==> config.mk <==
export PLATFORM = asap7
export DESIGN_NAME = tqvp_prng_core_flat
export DESIGN_NICKNAME = d
export VERILOG_FILES = /design/src/rtl/tqvp_prng_core_pkg.sv /design/src/rtl/tqvp_prng_core_if.sv /design/src/rtl/tqvp_prng_core_lfsr32.sv /design/src/rtl/tqvp_prng_core.sv /design/src/flat_wrapper.sv
export SDC_FILE = /design/constraint.sdc
export NUM_CORES = 1
export LEC_CHECK = 0
export ABC_AREA = 1
export BUFFER_PORTS_ARGS = -buffer_cell BUFx2_ASAP7_75t_R
export CAP_MARGIN = 30
export CORE_MARGIN = 1.2
export CORE_UTILIZATION = 60
export CORNER = TC
export DETAILED_ROUTE_END_ITERATION = 16
export GPL_TIMING_DRIVEN = 0
export PLACE_DENSITY = 0.85
export SLEW_MARGIN = 10
export SYNTH_ARGS = -nofsm -noshare
export SYNTH_HDL_FRONTEND = slang
export SYNTH_SLANG_ARGS = --single-unit
==> constraint.sdc <==
# times in ps, capacitances in fF
create_clock -name clk -period 380 [get_ports clk]
set_input_delay 38 -clock clk [delete_from_list [all_inputs] [get_ports clk]]
set_output_delay 38 -clock clk [all_outputs]
set_load 1 [all_outputs]
==> src/rtl/tqvp_prng_core_pkg.sv <==
// Shared definitions for the TinyQV PRNG peripheral: register addresses,
// CTRL/CMD bit positions and the default LFSR polynomial and seed.
// Imported by the LFSR sub-module and the top.
package tqvp_prng_core_pkg;

   // Register map (4-bit bridge address)
   localparam logic [3:0] ADDR_CTRL    = 4'h0;
   localparam logic [3:0] ADDR_CMD     = 4'h1;
   localparam logic [3:0] ADDR_SEED0   = 4'h4;
   localparam logic [3:0] ADDR_SEED1   = 4'h5;
   localparam logic [3:0] ADDR_SEED2   = 4'h6;
   localparam logic [3:0] ADDR_SEED3   = 4'h7;
   localparam logic [3:0] ADDR_SNAP0   = 4'h8;
   localparam logic [3:0] ADDR_SNAP1   = 4'h9;
   localparam logic [3:0] ADDR_SNAP2   = 4'hA;
   localparam logic [3:0] ADDR_SNAP3   = 4'hB;
   localparam logic [3:0] ADDR_STEPCNT = 4'hC;
   localparam logic [3:0] ADDR_DIV     = 4'hD;

   // CTRL bits
   localparam int CTRL_EN  = 0;
   localparam int CTRL_MIX = 1;
   localparam int CTRL_OE  = 2;

   // CMD bits
   localparam int CMD_STEP = 0;
   localparam int CMD_LOAD = 1;
   localparam int CMD_SNAP = 2;

   // x^32 + x^22 + x^2 + x + 1, right-shifting Galois form
   localparam logic [31:0] DEF_TAPS       = 32'h8020_0003;
   localparam logic [31:0] DEF_RESET_SEED = 32'h0000_0001;

endpackage

==> src/rtl/tqvp_prng_core_if.sv <==
// Byte-wide register bus between the SPI register bridge and the PRNG.
// master = bridge (drives address/strobe/write data), slave = peripheral.
// Writes are single-cycle strobes; reads are combinational, no strobe.
interface tqvp_prng_core_if;
   logic [3:0] address;
   logic       data_write;
   logic [7:0] data_in;
   logic [7:0] data_out;

   modport master (output address, output data_write, output data_in, input data_out);
   modport slave  (input address, input data_write, input data_in, output data_out);
endinterface

==> src/rtl/tqvp_prng_core_lfsr32.sv <==
// 32-bit Galois LFSR state register with step, seed load and entropy mix.
// Latency: state updates on the edge after step/load; load beats step.
// No backpressure; state is forced to 1 whenever the next value would be 0.
// Ports: clk, rst_n, step, load, load_value[31:0], mix_bit, state[31:0].
module prng_lfsr32
   import tqvp_prng_core_pkg::*;
#(
   parameter logic [31:0] TAPS       = DEF_TAPS,
   parameter logic [31:0] RESET_SEED = DEF_RESET_SEED
) (
   input  logic        clk,
   input  logic        rst_n,
   input  logic        step,
   input  logic        load,
   input  logic [31:0] load_value,
   input  logic        mix_bit,
   output logic [31:0] state
);

   logic [31:0] state_nxt;

   always_comb begin
      state_nxt = state;
      if (load) begin
         state_nxt = load_value;
      end else if (step) begin
         state_nxt     = (state >> 1) ^ (state[0] ? TAPS : 32'h0);
         state_nxt[31] = state_nxt[31] ^ mix_bit;
      end
      // All-zero is a lock-up state for the LFSR; covers a zero seed as well
      // as a mixed step out of an (otherwise unreachable) zero state.
      if (state_nxt == 32'h0) begin
         state_nxt = 32'h1;
      end
   end

   always_ff @(posedge clk or negedge rst_n) begin
      if (!rst_n) begin
         state <= RESET_SEED;
      end else begin
         state <= state_nxt;
      end
   end

endmodule

==> src/rtl/tqvp_prng_core.sv <==
// TinyQV PRNG peripheral: register decode, free-run prescaler, snapshot, step counter.
// Latency: writes take effect on the strobe edge; data_out is combinational.
// No backpressure: every write strobe is accepted; reads have no side-effects.
// Ports: clk, rst_n, ui_in[7:0] (bit0 entropy), uo_out[7:0], bus (slave modport).
module tqvp_prng_core
   import tqvp_prng_core_pkg::*;
#(
   parameter logic [31:0] TAPS       = DEF_TAPS,
   parameter logic [31:0] RESET_SEED = DEF_RESET_SEED
) (
   input  logic                  clk,
   input  logic                  rst_n,
   input  logic [7:0]            ui_in,
   output logic [7:0]            uo_out,
   tqvp_prng_core_if.slave       bus
);

   logic [2:0]  ctrl;
   logic [7:0]  div;
   logic [7:0]  presc;
   logic [31:0] seed;
   logic [31:0] snap;
   logic [7:0]  stepcnt;
   logic [31:0] state;
   logic [7:0]  rd_dat;

   logic cmd_wr;
   logic cmd_step;
   logic cmd_load;
   logic cmd_snap;
   logic tick;
   logic step_req;
   logic step_applied;

   wire unused_ui = &{1'b0, ui_in[7:1]};

   assign cmd_wr   = bus.data_write && (bus.address == ADDR_CMD);
   assign cmd_step = cmd_wr && bus.data_in[CMD_STEP];
   assign cmd_load = cmd_wr && bus.data_in[CMD_LOAD];
   assign cmd_snap = cmd_wr && bus.data_in[CMD_SNAP];

   assign tick     = ctrl[CTRL_EN] && (presc == div);
   // A command step coinciding with a tick merges into one step; a seed load
   // suppresses the step entirely.
   assign step_req     = cmd_step || tick;
   assign step_applied = step_req && !cmd_load;

   prng_lfsr32 #(
      .TAPS       (TAPS),
      .RESET_SEED (RESET_SEED)
   ) u_lfsr (
      .clk        (clk),
      .rst_n      (rst_n),
      .step       (step_req),
      .load       (cmd_load),
      .load_value (seed),
      .mix_bit    (ctrl[CTRL_MIX] && ui_in[0]),
      .state      (state)
   );

   always_ff @(posedge clk or negedge rst_n) begin
      if (!rst_n) begin
         ctrl    <= 3'h0;
         div     <= 8'h00;
         presc   <= 8'h00;
         seed    <= 32'h0;
         snap    <= 32'h0;
         stepcnt <= 8'h00;
      end else begin
         if (bus.data_write) begin
            case (bus.address)
               ADDR_CTRL:  ctrl        <= bus.data_in[2:0];
               ADDR_SEED0: seed[7:0]   <= bus.data_in;
               ADDR_SEED1: seed[15:8]  <= bus.data_in;
               ADDR_SEED2: seed[23:16] <= bus.data_in;
               ADDR_SEED3: seed[31:24] <= bus.data_in;
               ADDR_DIV:   div         <= bus.data_in;
               default: ;
            endcase
         end

         if (bus.data_write && (bus.address == ADDR_DIV)) begin
            presc <= 8'h00;
         end else if (!ctrl[CTRL_EN] || tick) begin
            presc <= 8'h00;
         end else begin
            presc <= presc + 8'd1;
         end

         // Snapshot sees the pre-edge state; a step on the same edge is the
         // first step of the new counting window.
         if (cmd_snap) begin
            snap    <= state;
            stepcnt <= step_applied ? 8'd1 : 8'd0;
         end else if (step_applied && (stepcnt != 8'hFF)) begin
            stepcnt <= stepcnt + 8'd1;
         end
      end
   end

   assign uo_out = ctrl[CTRL_OE] ? state[7:0] : 8'h00;

   always_comb begin
      rd_dat = 8'h00;
      case (bus.address)
         ADDR_CTRL:    rd_dat = {5'b0, ctrl};
         ADDR_SEED0:   rd_dat = seed[7:0];
         ADDR_SEED1:   rd_dat = seed[15:8];
         ADDR_SEED2:   rd_dat = seed[23:16];
         ADDR_SEED3:   rd_dat = seed[31:24];
         ADDR_SNAP0:   rd_dat = snap[7:0];
         ADDR_SNAP1:   rd_dat = snap[15:8];
         ADDR_SNAP2:   rd_dat = snap[23:16];
         ADDR_SNAP3:   rd_dat = snap[31:24];
         ADDR_STEPCNT: rd_dat = stepcnt;
         ADDR_DIV:     rd_dat = div;
         default:      rd_dat = 8'h00;
      endcase
   end

   assign bus.data_out = rd_dat;

endmodule

==> src/flat_wrapper.sv <==
// flat-port wrapper written by rule: the top's interface ports become plain ports
module tqvp_prng_core_flat import tqvp_prng_core_pkg::*;
#(
   parameter logic [31:0] TAPS       = DEF_TAPS,
   parameter logic [31:0] RESET_SEED = DEF_RESET_SEED
)
  (clk, rst_n, ui_in, uo_out, bus_address, bus_data_write, bus_data_in, bus_data_out);
  tqvp_prng_core_if bus_i ();
  input  logic clk;
  input  logic rst_n;
  input  logic [7:0] ui_in;
  output logic [7:0] uo_out;
  input wire logic [$bits(bus_i.address)-1:0] bus_address;
  input wire logic [$bits(bus_i.data_write)-1:0] bus_data_write;
  input wire logic [$bits(bus_i.data_in)-1:0] bus_data_in;
  output wire logic [$bits(bus_i.data_out)-1:0] bus_data_out;
  assign bus_i.address = bus_address;
  assign bus_i.data_write = bus_data_write;
  assign bus_i.data_in = bus_data_in;
  assign bus_data_out = bus_i.data_out;
  tqvp_prng_core #(.TAPS(TAPS), .RESET_SEED(RESET_SEED)) u_core (.clk(clk), .rst_n(rst_n), .ui_in(ui_in), .uo_out(uo_out), .bus(bus_i));
endmodule
==> results.cfg, run 1 <==
[outcome]
status = finished clean

[worst_setup_path]
cp.required_ps = 456
critPathTopFamily = compound AO/OA/AOI/OAI gates
r2r-end = u_core.u_lfsr.state[0]$_DFF_PN1_
crit_buf_inv = 2
reg2reg_depth = 13
crit_chain = INVx1 -> NOR2x1 -> AOI211x1 -> NAND2x1 -> OAI21x1 -> BUFx4f -> AOI21x1 -> AOI21x1 -> NOR2x1 -> NAND2x1 -> NOR2x1 -> NAND2x1 -> OAI21x1
worst_ep_arrival_time_ps = 446
start_kind = flip-flop
critical_path_class = flip-flop to flip-flop
reg2reg_setup_slack_ps = 10
cp_max_fo = 10
regToRegStartpoint = u_core.div[6]$_DFFE_PN0P_
timing.critical_path.slowest_cell_delay_ps = 72
critPathCaptureType = flip-flop
crit_path_top_delay_cell = DFFASRHQNx1

[job]
cap_violations = 0

[clock_network]
cts_resized = 0
h-tree-depth = 4
cts-buffers-inserted = 17
clockBufferDepth = 2
clk_latency_ps = 84
cts.root.buffer_cell = BUFx4
clock_sinks = 123
path_clk_slew_ps = 15
cts_tree = done

[hold_path]
hold-path-endpoint = u_core.snap[21]$_DFFE_PN0P_
holdPathStages = 3
hold_start = bus_data_in[2]
worstHoldPathType = input port to flip-flop

[floorplan]
io_pins = 39
die_h_um = 15.4
core_um2 = 164
start_util = 0.621
fp.dieArea_um2 = 239
rows = 47
die_x_um = 15.4

[timing]
period_minus_slack_ps = 370
tightest_slew_ps = 214
postLayoutSetupSlackWorst_ps = 10.4
min_period_over_period = 0.973
fin_worst_skew_ps = 5.15
max_freq_mhz = 2710
slew_headroom = 0.331
setup_tns_ps = 0
hold_viol = 0
rsz0062_at_grt = false
drv_slew = 0
finalSetupViolations = 0

[placed_design]
dp_worst_setup_slack_ps = 13.2
place_area_um2 = 113
dp_hpwl_mm = 1.87
port_buffers = 30
place.gp.congestion = 0.621

[finish]
area_delta_synth_final_pct = 17.3
drive_above_1_share = 0.163
diodes = 0
final_cell_mix = 137 x INVx1, 123 x DFFASRHQNx1, 123 x TIEHIx1
final_nets = 986
mostFrequentLayoutCell = INVx1
utilization = 0.728
nFillCells = 809
postLayoutCellArea_um2 = 120

[power]
power.density_nw_per_um2 = 11100
leakage_nw = 85.2
power.total_mw = 1.33
peakVddDrop_uv = 4050

[route]
drt_first_pass_iters = 4
ant_nets = 0
vias = 7859
drt-total-wl_mm = 2.43
wl_m3_mm = 1.21
drc = 0
drtIter0Drc = 213
route.m4.wl_um = 425
viasPerCell = 7.34
wl_per_cell_um = 2.27
wl_m2_um = 756

[yosys]
yosys_register_bits = 123
netlist_instances = 773
synth_xor_xnor_area_share = 0.0141
synthAdderAreaFrac = 0
synthSimpleGateAreaFrac = 0.226
syn_area_um2 = 102
synth_ff_type = DFFASRHQNx1
yosys_warnings = 1
synth_cell_types = 28
synth_comb_area_leader = simple AND/OR/NAND/NOR gates
avgSynthCellArea_um2 = 0.132
ys_seq_area_frac = 0.457
synth-async-reset-ratio = 1.00
synth-compound-area-share = 0.207

[grt]
gr-usage-all-layers = 0.125
grt_max_degree = 49
grt_overflow = 0
grt_pass1_vias = 6950
grt_pass1_wl_mm = 3.75
[power breakdown]
group          leakage [nW]  internal (mW)  total, mW  switching (mW)
sequential             20.0          0.448      0.503          0.0545
combinational          57.6          0.157      0.406           0.250
clock                  7.59          0.269      0.422           0.153
total                  85.2          0.874       1.33           0.457
[synthesized netlist by cell type, types with 2 or more instances]
cell type | count | area, um2
INVx1 | 137 | 5.99
DFFASRHQNx1 | 123 | 46.6
NOR2x1 | 91 | 7.96
AO21x1 | 85 | 7.44
AND3x1 | 78 | 6.82
AOI21x1 | 60 | 7.00
NAND2x1 | 58 | 5.07
AO32x1 | 36 | 4.20
BUFx2 | 30 | 2.19
AND2x2 | 18 | 1.57
OAI21x1 | 12 | 1.40
OR5x1 | 8 | 0.933
XOR2x2 | 8 | 1.28
BUFx6f | 7 | 1.02
BUFx4f | 4 | 0.467
OA21x2 | 3 | 0.306
AO221x1 | 2 | 0.292
AOI211x1 | 2 | 0.350
OR2x2 | 2 | 0.175
[cell families after synthesis]
family	after synthesis
flops	123
buf+inv	180
compound gates	201
xor+xnor	9
simple gates	259
other cells	1
[state kept, by name, indices dropped and copies added, names as in the netlist]
name / flops
u_core.ctrl: 3
u_core.div: 8
u_core.presc: 8
u_core.seed: 32
u_core.snap: 32
u_core.stepcnt: 8
u_core.u_lfsr.state: 32
[worst max-delay path by stage]
stage / start / endpoint / depth (start not counted)
2_1_floorplan: u_core.presc[6]$_DFF_PN0_ / u_core.stepcnt[4]$_DFFE_PN0P_ / 11
3_5_place_dp: bus_address[0] / u_core.u_lfsr.state[0]$_DFF_PN1_ / 15
6_report: u_core.div[6]$_DFFE_PN0P_ / u_core.u_lfsr.state[0]$_DFF_PN1_ / 13
4_1_cts: u_core.div[6]$_DFFE_PN0P_ / u_core.u_lfsr.state[0]$_DFF_PN1_ / 13
5_1_grt: u_core.div[6]$_DFFE_PN0P_ / u_core.u_lfsr.state[0]$_DFF_PN1_ / 13
3_3_place_gp: bus_address[0] / u_core.u_lfsr.state[0]$_DFF_PN1_ / 15
[routing by layer]
metal / share of wire / GRT usage / vias up
M1: - / - / 2790
M2: 0.31 / 0.293 / 4241
M3: 0.50 / 0.252 / 784
M4: 0.17 / 0.0427 / 42
M5: 0.014 / 0.0225 / 2
M6: 0.0012 / 0 / 0
M7: 0 / 0 / -
[layout make-up]
cell class	count	area [um2]	area share
Buffer	41	3.67	0.0307
Clock buffer	28	5.04	0.0421
Clock inverter	4	0.292	0.00244
Inverter	139	6.12	0.0512
Multi-Input combinational cell	469	45.6	0.381
Sequential cell	123	46.6	0.389
Tap cell	94	2.74	0.0229
Tie cell	123	5.38	0.0449
Timing Repair Buffer	49	4.21	0.0352
[tightest hold or removal path: stages]
cell and delay, ps:
BUFx2 22, AND3x1 20, AO21x1 18
[per-stage QoR]
stage	cells	hold WS, ps
3_3_place_gp	1019	64.5
5_1_grt	1070	0.107
2_1_floorplan	895	11.3
3_5_place_dp	1021	64.7
6_report	1070	4.02
4_1_cts	1069	0.978
[what timing repair did]
item                      CTS  global route
hold buffers               16             1
hold endpoints to repair   56             2
setup buffers               0             0
(Power assumes the default switching activity.)
==> inputs of run 2 (changes only) <==
--- a/config.mk
+++ b/config.mk
@@ -7,14 +7,14 @@
 export LEC_CHECK = 0
 export ABC_AREA = 1
 export BUFFER_PORTS_ARGS = -buffer_cell BUFx2_ASAP7_75t_R
-export CAP_MARGIN = 30
 export CORE_MARGIN = 1.2
 export CORE_UTILIZATION = 60
 export CORNER = TC
 export DETAILED_ROUTE_END_ITERATION = 16
 export GPL_TIMING_DRIVEN = 0
 export PLACE_DENSITY = 0.85
-export SLEW_MARGIN = 10
+export RECOVER_POWER = 100
+export SLEW_MARGIN = 25
 export SYNTH_ARGS = -nofsm -noshare
 export SYNTH_HDL_FRONTEND = slang
 export SYNTH_SLANG_ARGS = --single-unit
==> run 2 against run 1 <==
Via count increased by 0.79%. Fmax decreased by 0.28%. Global-route usage decreased by 0.12 points. Flip-flop and latch count unchanged. Register-to-register slack about the same. Sequential power about the same. Clock power decreased by 1%. Die area unchanged. Non-clock buffer count decreased by 2. Setup slack got worse by 1.0 ps. Combinational power about the same.
==> results.cfg, run 2 (synthesized netlist as in run 1, its figures left out) <==
[power]
p_sw_frac = 0.345
switching_power_mw = 0.456
power.density_nw_per_um2 = 11100
combPwrFrac = 0.305
pwr-share-clk = 0.315
leakage_nw = 83.2
seqPwrFrac = 0.380
internal_power_mw = 0.865
peakVddDrop_uv = 4050

[floorplan]
core_um2 = 164
die_x_um = 15.4
rows = 47
fp.dieArea_um2 = 239
start_util = 0.621
die_h_um = 15.4
io_pins = 39

[outcome]
status = finished clean

[timing]
drv_slew = 0
hold_viol = 0
rsz0062_at_grt = false
fin_worst_skew_ps = 5.36
max_freq_mhz = 2700
setup_tns_ps = 0
tightest_slew_ps = 216
period_minus_slack_ps = 371
finalSetupViolations = 0
slew_headroom = 0.323
min_period_over_period = 0.975

[clock_network]
cts.root.buffer_cell = BUFx4
path_clk_slew_ps = 14
cts-buffers-inserted = 17
postCtsSetupRepairBufs = 0
cts_hold_buf = 15
clk_latency_ps = 85
cts_tree = done
h-tree-depth = 4
clock_sinks = 123
cts_resized = 0
clockBufferDepth = 2

[worst_setup_path]
crit_path_top_delay_cell = DFFASRHQNx1
cp.required_ps = 455
reg2reg_setup_slack_ps = 9
cp_max_fo = 10
critPathCaptureType = flip-flop
start_kind = flip-flop
timing.critical_path.slowest_cell_delay_ps = 71
crit_chain = INVx1 -> NOR2x1 -> AOI211x1 -> NAND2x1 -> OAI21x1 -> BUFx4f -> AOI21x1 -> AOI21x1 -> NOR2x1 -> NAND2x1 -> NOR2x1 -> NAND2x1 -> OAI21x1
worst_ep_arrival_time_ps = 446
critical_path_class = flip-flop to flip-flop

[job]
cap_violations = 0

[finish]
nFillCells = 813
final_cell_mix = 138 x INVx1, 123 x DFFASRHQNx1, 123 x TIEHIx1
top_regs = u_core.seed (32), u_core.snap (32), u_core.u_lfsr.state (32)
mostFrequentLayoutCell = INVx1
fin_cells = 1068
drive_above_1_share = 0.159
area_delta_synth_final_pct = 16.2
postLayoutCellArea_um2 = 119
final_nets = 984
diodes = 0

[grt]
gr-usage-all-layers = 0.124
grt_pass1_wl_mm = 3.73
grt_max_degree = 51
grt_overflow = 0
grt_pass1_vias = 6916

[route]
viasPerCell = 7.42
ant_nets = 0
drtIter0Drc = 260
vias = 7921
drt-total-wl_mm = 2.42
wl_per_cell_um = 2.27
drc = 0
drt_first_pass_iters = 4

[hold_path]
worstHoldPathType = input port to flip-flop

[placed_design]
place_area_um2 = 113
dpl.cell_count = 1021
dp_hpwl_mm = 1.87
place.gp.congestion = 0.621
port_buffers = 30
[run 2: path summary, 6_finish.rpt]
kind / startpoint / endpoint / cells past startpoint
worst max-delay path: u_core.div[6]$_DFFE_PN0P_ / u_core.u_lfsr.state[0]$_DFF_PN1_ / 13
worst min-delay path: bus_data_in[2] / u_core.snap[21]$_DFFE_PN0P_ / 3
worst max register to register: u_core.div[6]$_DFFE_PN0P_ / u_core.u_lfsr.state[0]$_DFF_PN1_ / 13
worst min register to register: u_core.stepcnt[5]$_DFFE_PN0P_ / u_core.stepcnt[5]$_DFFE_PN0P_ / 1
max in group asynchronous: rst_n / u_core.u_lfsr.state[0]$_DFF_PN1_ / 4
min in group asynchronous: rst_n / u_core.stepcnt[0]$_DFFE_PN0P_ / 4
[run 2: stage by stage]
step	hold slack [ps]	util	setup slack [ps]	power, mW
global route	1.19	0.721	0.703	1.36
floorplan	11.3	-	54.6	0.826
CTS	1.64	0.727	13.5	1.32
detailed placement	58.4	0.688	13.1	0.903
finish	4.45	0.721	9.37	1.32
global placement	64.5	0.683	20.6	0.894
[run 2: cell type report]
cell class	instances	area [um2]	share of cell area
flip-flops and latches	123	46.6	0.393
plain buffers	41	3.53	0.0297
clock buffers	28	4.94	0.0417
tie cells	123	5.38	0.0454
well taps	94	2.74	0.0231
multi-input cells	469	45.6	0.384
repair buffers	47	3.43	0.0289
inverters	139	6.09	0.0514
clock inverters	4	0.306	0.00258
[run 2: worst max-delay path, delay by kind of cell, from the launching register on]
kind	cells	cell delay (ps)
flops	1	71
buf+inv	2	69
compound gates	5	115
simple gates	6	97
[run 2: power by group through the flow]
stage / Clock [mW] / Combinational (mW) / Sequential (mW)
after floorplan: 0 / 0.327 / 0.499
after global placement: 0 / 0.387 / 0.507
after detailed placement: 0 / 0.395 / 0.508
after CTS: 0.416 / 0.400 / 0.502
after global routing: 0.428 / 0.420 / 0.507
final: 0.416 / 0.403 / 0.503
[run 2: routing by layer]
metal | wire (um) | GRT usage | vias up | share of wire
M7 | 0 | 0 | - | 0
M6 | 1 | 0 | 0 | 0.00041
M5 | 44 | 0.0275 | 2 | 0.018
M4 | 414 | 0.0356 | 51 | 0.17
M3 | 1200 | 0.249 | 777 | 0.50
M2 | 760 | 0.293 | 4305 | 0.31
M1 | - | - | 2786 | -
==> inputs of run 3 (changes only) <==
--- a/config.mk
+++ b/config.mk
@@ -5,14 +5,14 @@
 export SDC_FILE = /design/constraint.sdc
 export NUM_CORES = 1
 export LEC_CHECK = 0
-export ABC_AREA = 1
+export ABC_AREA = 0
 export BUFFER_PORTS_ARGS = -buffer_cell BUFx2_ASAP7_75t_R
 export CORE_MARGIN = 1.2
-export CORE_UTILIZATION = 60
+export CORE_UTILIZATION = 56
 export CORNER = TC
 export DETAILED_ROUTE_END_ITERATION = 16
 export GPL_TIMING_DRIVEN = 0
-export PLACE_DENSITY = 0.85
+export PLACE_DENSITY = 0.84
 export RECOVER_POWER = 100
 export SLEW_MARGIN = 25
 export SYNTH_ARGS = -nofsm -noshare
==> constraint.sdc (replaced) <==
# times in ps, capacitances in fF
create_clock -name clk -period 340 [get_ports clk]
set_input_delay 34 -clock clk [delete_from_list [all_inputs] [get_ports clk]]
set_output_delay 34 -clock clk [all_outputs]
set_load 1 [all_outputs]
==> run 3 against run 2 <==
Non-clock buffer count increased by 36. Combinational power shrank 3%. The run now ends with setup timing unresolved. Via count is 2.6% lower.
==> results.cfg, run 3 <==
[worst_setup_path]
reg2reg_depth = 9
reg2reg_setup_slack_ps = -43
regToRegStartpoint = u_core.div[3]$_DFFE_PN0P_
cp.required_ps = 416
critPathTopFamily = simple AND/OR/NAND/NOR gates
critPathCaptureType = flip-flop
start_kind = flip-flop
crit_path_top_delay_cell = DFFASRHQNx1
crit_buf_inv = 1
cp_max_fo = 10
worst_ep_arrival_time_ps = 459
critical_path_class = flip-flop to flip-flop
cp_common_cell = AND4x1
crit_chain = XOR2x2 -> OR4x2 -> OR3x2 -> BUFx3 -> AO32x1 -> OA22x2 -> AND4x1 -> AND4x1 -> AO21x2
r2r-end = u_core.u_lfsr.state[0]$_DFF_PN1_
timing.critical_path.slowest_cell_delay_ps = 66

[yosys]
synth-async-reset-ratio = 1.00
avgSynthCellArea_um2 = 0.153
syn_area_um2 = 98.5
synth_ff_type = DFFASRHQNx1
synthTopCellsByCount = 123 x DFFASRHQNx1, 76 x OA21x2, 65 x NAND2x1, 51 x BUFx2, 42 x AND3x1
synth_area_leader_cell = DFFASRHQNx1
yosys_register_bits = 123
post-synth-top-count-cell = DFFASRHQNx1
netlist_instances = 642
ys_seq_area_frac = 0.473
synth_area_leaders = DFFASRHQNx1 47%, OA21x2 7.9%, NAND2x1 5.8%
yosys_warnings = 1
synth_cell_types = 32
synth_top_area_frac = 0.473

[grt]
grt_max_degree = 53
grt_pass1_wl_mm = 3.80
grt_pass1_vias = 6746
grt_overflow = 0
gr-usage-all-layers = 0.126

[clock_network]
cts_tree = done
h-tree-depth = 4
clk_latency_ps = 85
cts.root.buffer_cell = BUFx4
clockBufferDepth = 2
cts-buffers-inserted = 17
clock_sinks = 123
path_clk_slew_ps = 15

[timing]
setup_tns_ps = -102
finalSetupViolations = 6
drv_slew = 0
rsz0062_at_grt = true
tightest_slew_ps = 240
postLayoutSetupSlackWorst_ps = -42.6
slew_headroom = 0.249
period_minus_slack_ps = 383
hold_viol = 0
min_period_over_period = 1.13
max_freq_mhz = 2610
fin_worst_skew_ps = 5.52

[finish]
drive_above_1_share = 0.375
utilization = 0.689
postLayoutCellArea_um2 = 118
top_regs = u_core.seed (32), u_core.snap (32), u_core.u_lfsr.state (32)
area_delta_synth_final_pct = 19.4
diodes = 0
final_cell_mix = 123 x DFFASRHQNx1, 123 x TIEHIx1, 97 x BUFx2
fin_cells = 961
final_nets = 876

[route]
ant_nets = 0
drc = 0
wl_m3_mm = 1.26
wl_per_cell_um = 2.61
drtIter0Drc = 257
viasPerCell = 8.02
wl_m2_um = 768
route.m4.wl_um = 403
drt-total-wl_mm = 2.51
vias = 7712
drt_first_pass_iters = 4

[floorplan]
die_x_um = 15.7
start_util = 0.577
io_pins = 39
fp.dieArea_um2 = 245
rows = 48
die_h_um = 15.7
core_um2 = 171

[job]
cap_violations = 0

[outcome]
violations = setup timing
status = complete, but fails checks

[placed_design]
place_area_um2 = 110
dpl.cell_count = 892
dp_hpwl_mm = 1.85
place.gp.congestion = 0.631
port_buffers = 30

[power]
leakage_nw = 90.0
power.total_mw = 1.49
power.density_nw_per_um2 = 12700
peakVddDrop_uv = 4600

[hold_path]
hold_start = bus_data_in[2]
holdPathStages = 4
hold-path-endpoint = u_core.stepcnt[7]$_DFFE_PN0P_
worstHoldPathType = input port to flip-flop
run 3: how the worst max path moves through the flow:
| stage | start | end | slack [ps] | cells after the start |
|---|---|---|---|---|
| finish | u_core.div[3]$_DFFE_PN0P_ | u_core.u_lfsr.state[0]$_DFF_PN1_ | -43 | 9 |
| global route | u_core.div[3]$_DFFE_PN0P_ | u_core.u_lfsr.state[0]$_DFF_PN1_ | -42 | 9 |
| CTS | u_core.div[3]$_DFFE_PN0P_ | u_core.u_lfsr.state[0]$_DFF_PN1_ | -32 | 9 |
| detailed placement | u_core.presc[3]$_DFF_PN0_ | u_core.u_lfsr.state[0]$_DFF_PN1_ | -45 | 9 |
| global placement | u_core.div[3]$_DFFE_PN0P_ | u_core.u_lfsr.state[0]$_DFF_PN1_ | -44 | 9 |
| floorplan | u_core.presc[3]$_DFF_PN0_ | u_core.stepcnt[5]$_DFFE_PN0P_ | -10 | 7 |
run 3: kinds of logic after synthesis:
kind of cell,synth area share
simple gates,0.179
flops,0.473
other cells,0.000444
buf+inv,0.0584
compound gates,0.263
xor+xnor,0.0260
run 3: final cells by class:
| class | instances | area (um2) |
|---|---|---|
| Tie cell | 123 | 5.38 |
| Clock inverter | 10 | 0.787 |
| Clock buffer | 21 | 4.10 |
| Buffer | 54 | 4.33 |
| Inverter | 39 | 1.72 |
| Timing Repair Buffer | 70 | 5.47 |
| Sequential cell | 123 | 46.6 |
| Multi-Input combinational cell | 425 | 46.4 |
| Fill cell | 824 | 53.1 |
| Tap cell | 96 | 2.80 |
run 3: metrics by stage:
step	setup slack, ps	hold slack, ps
after floorplan	-9.64	7.33
after global placement	-44.2	58.0
after detailed placement	-45.3	42.4
after CTS	-32.2	2.66
after global routing	-42.3	1.59
final	-42.6	4.45
run 3: where the power goes:
group	leakage, nW	switching (mW)	internal (mW)
clock	6.92	0.183	0.259
sequential	23.2	0.121	0.541
combinational	59.9	0.172	0.219
run 3: tightest hold or removal path, cell delays in order:
cell,delay (ps)
BUFx2,13
BUFx2,19
AND2x2,25
AOI21x1,9
run 3: routing by layer:
metal	part of all wire	track usage	vias to the layer above
M1	-	-	2612
M7	0	0	-
M5	0.032	0.0359	4
M4	0.16	0.0395	84
M2	0.31	0.287	4191
M6	0.00080	0	0
M3	0.50	0.252	821
run 3: timing repair:
action,in CTS,in global routing
setup buffers,14,3
endpoints found under the hold margin,66,0
gates cloned,4,0
gates resized for setup,14,1
hold buffers,17,0
pin swaps,6,2
endpoints found under the setup margin,13,8
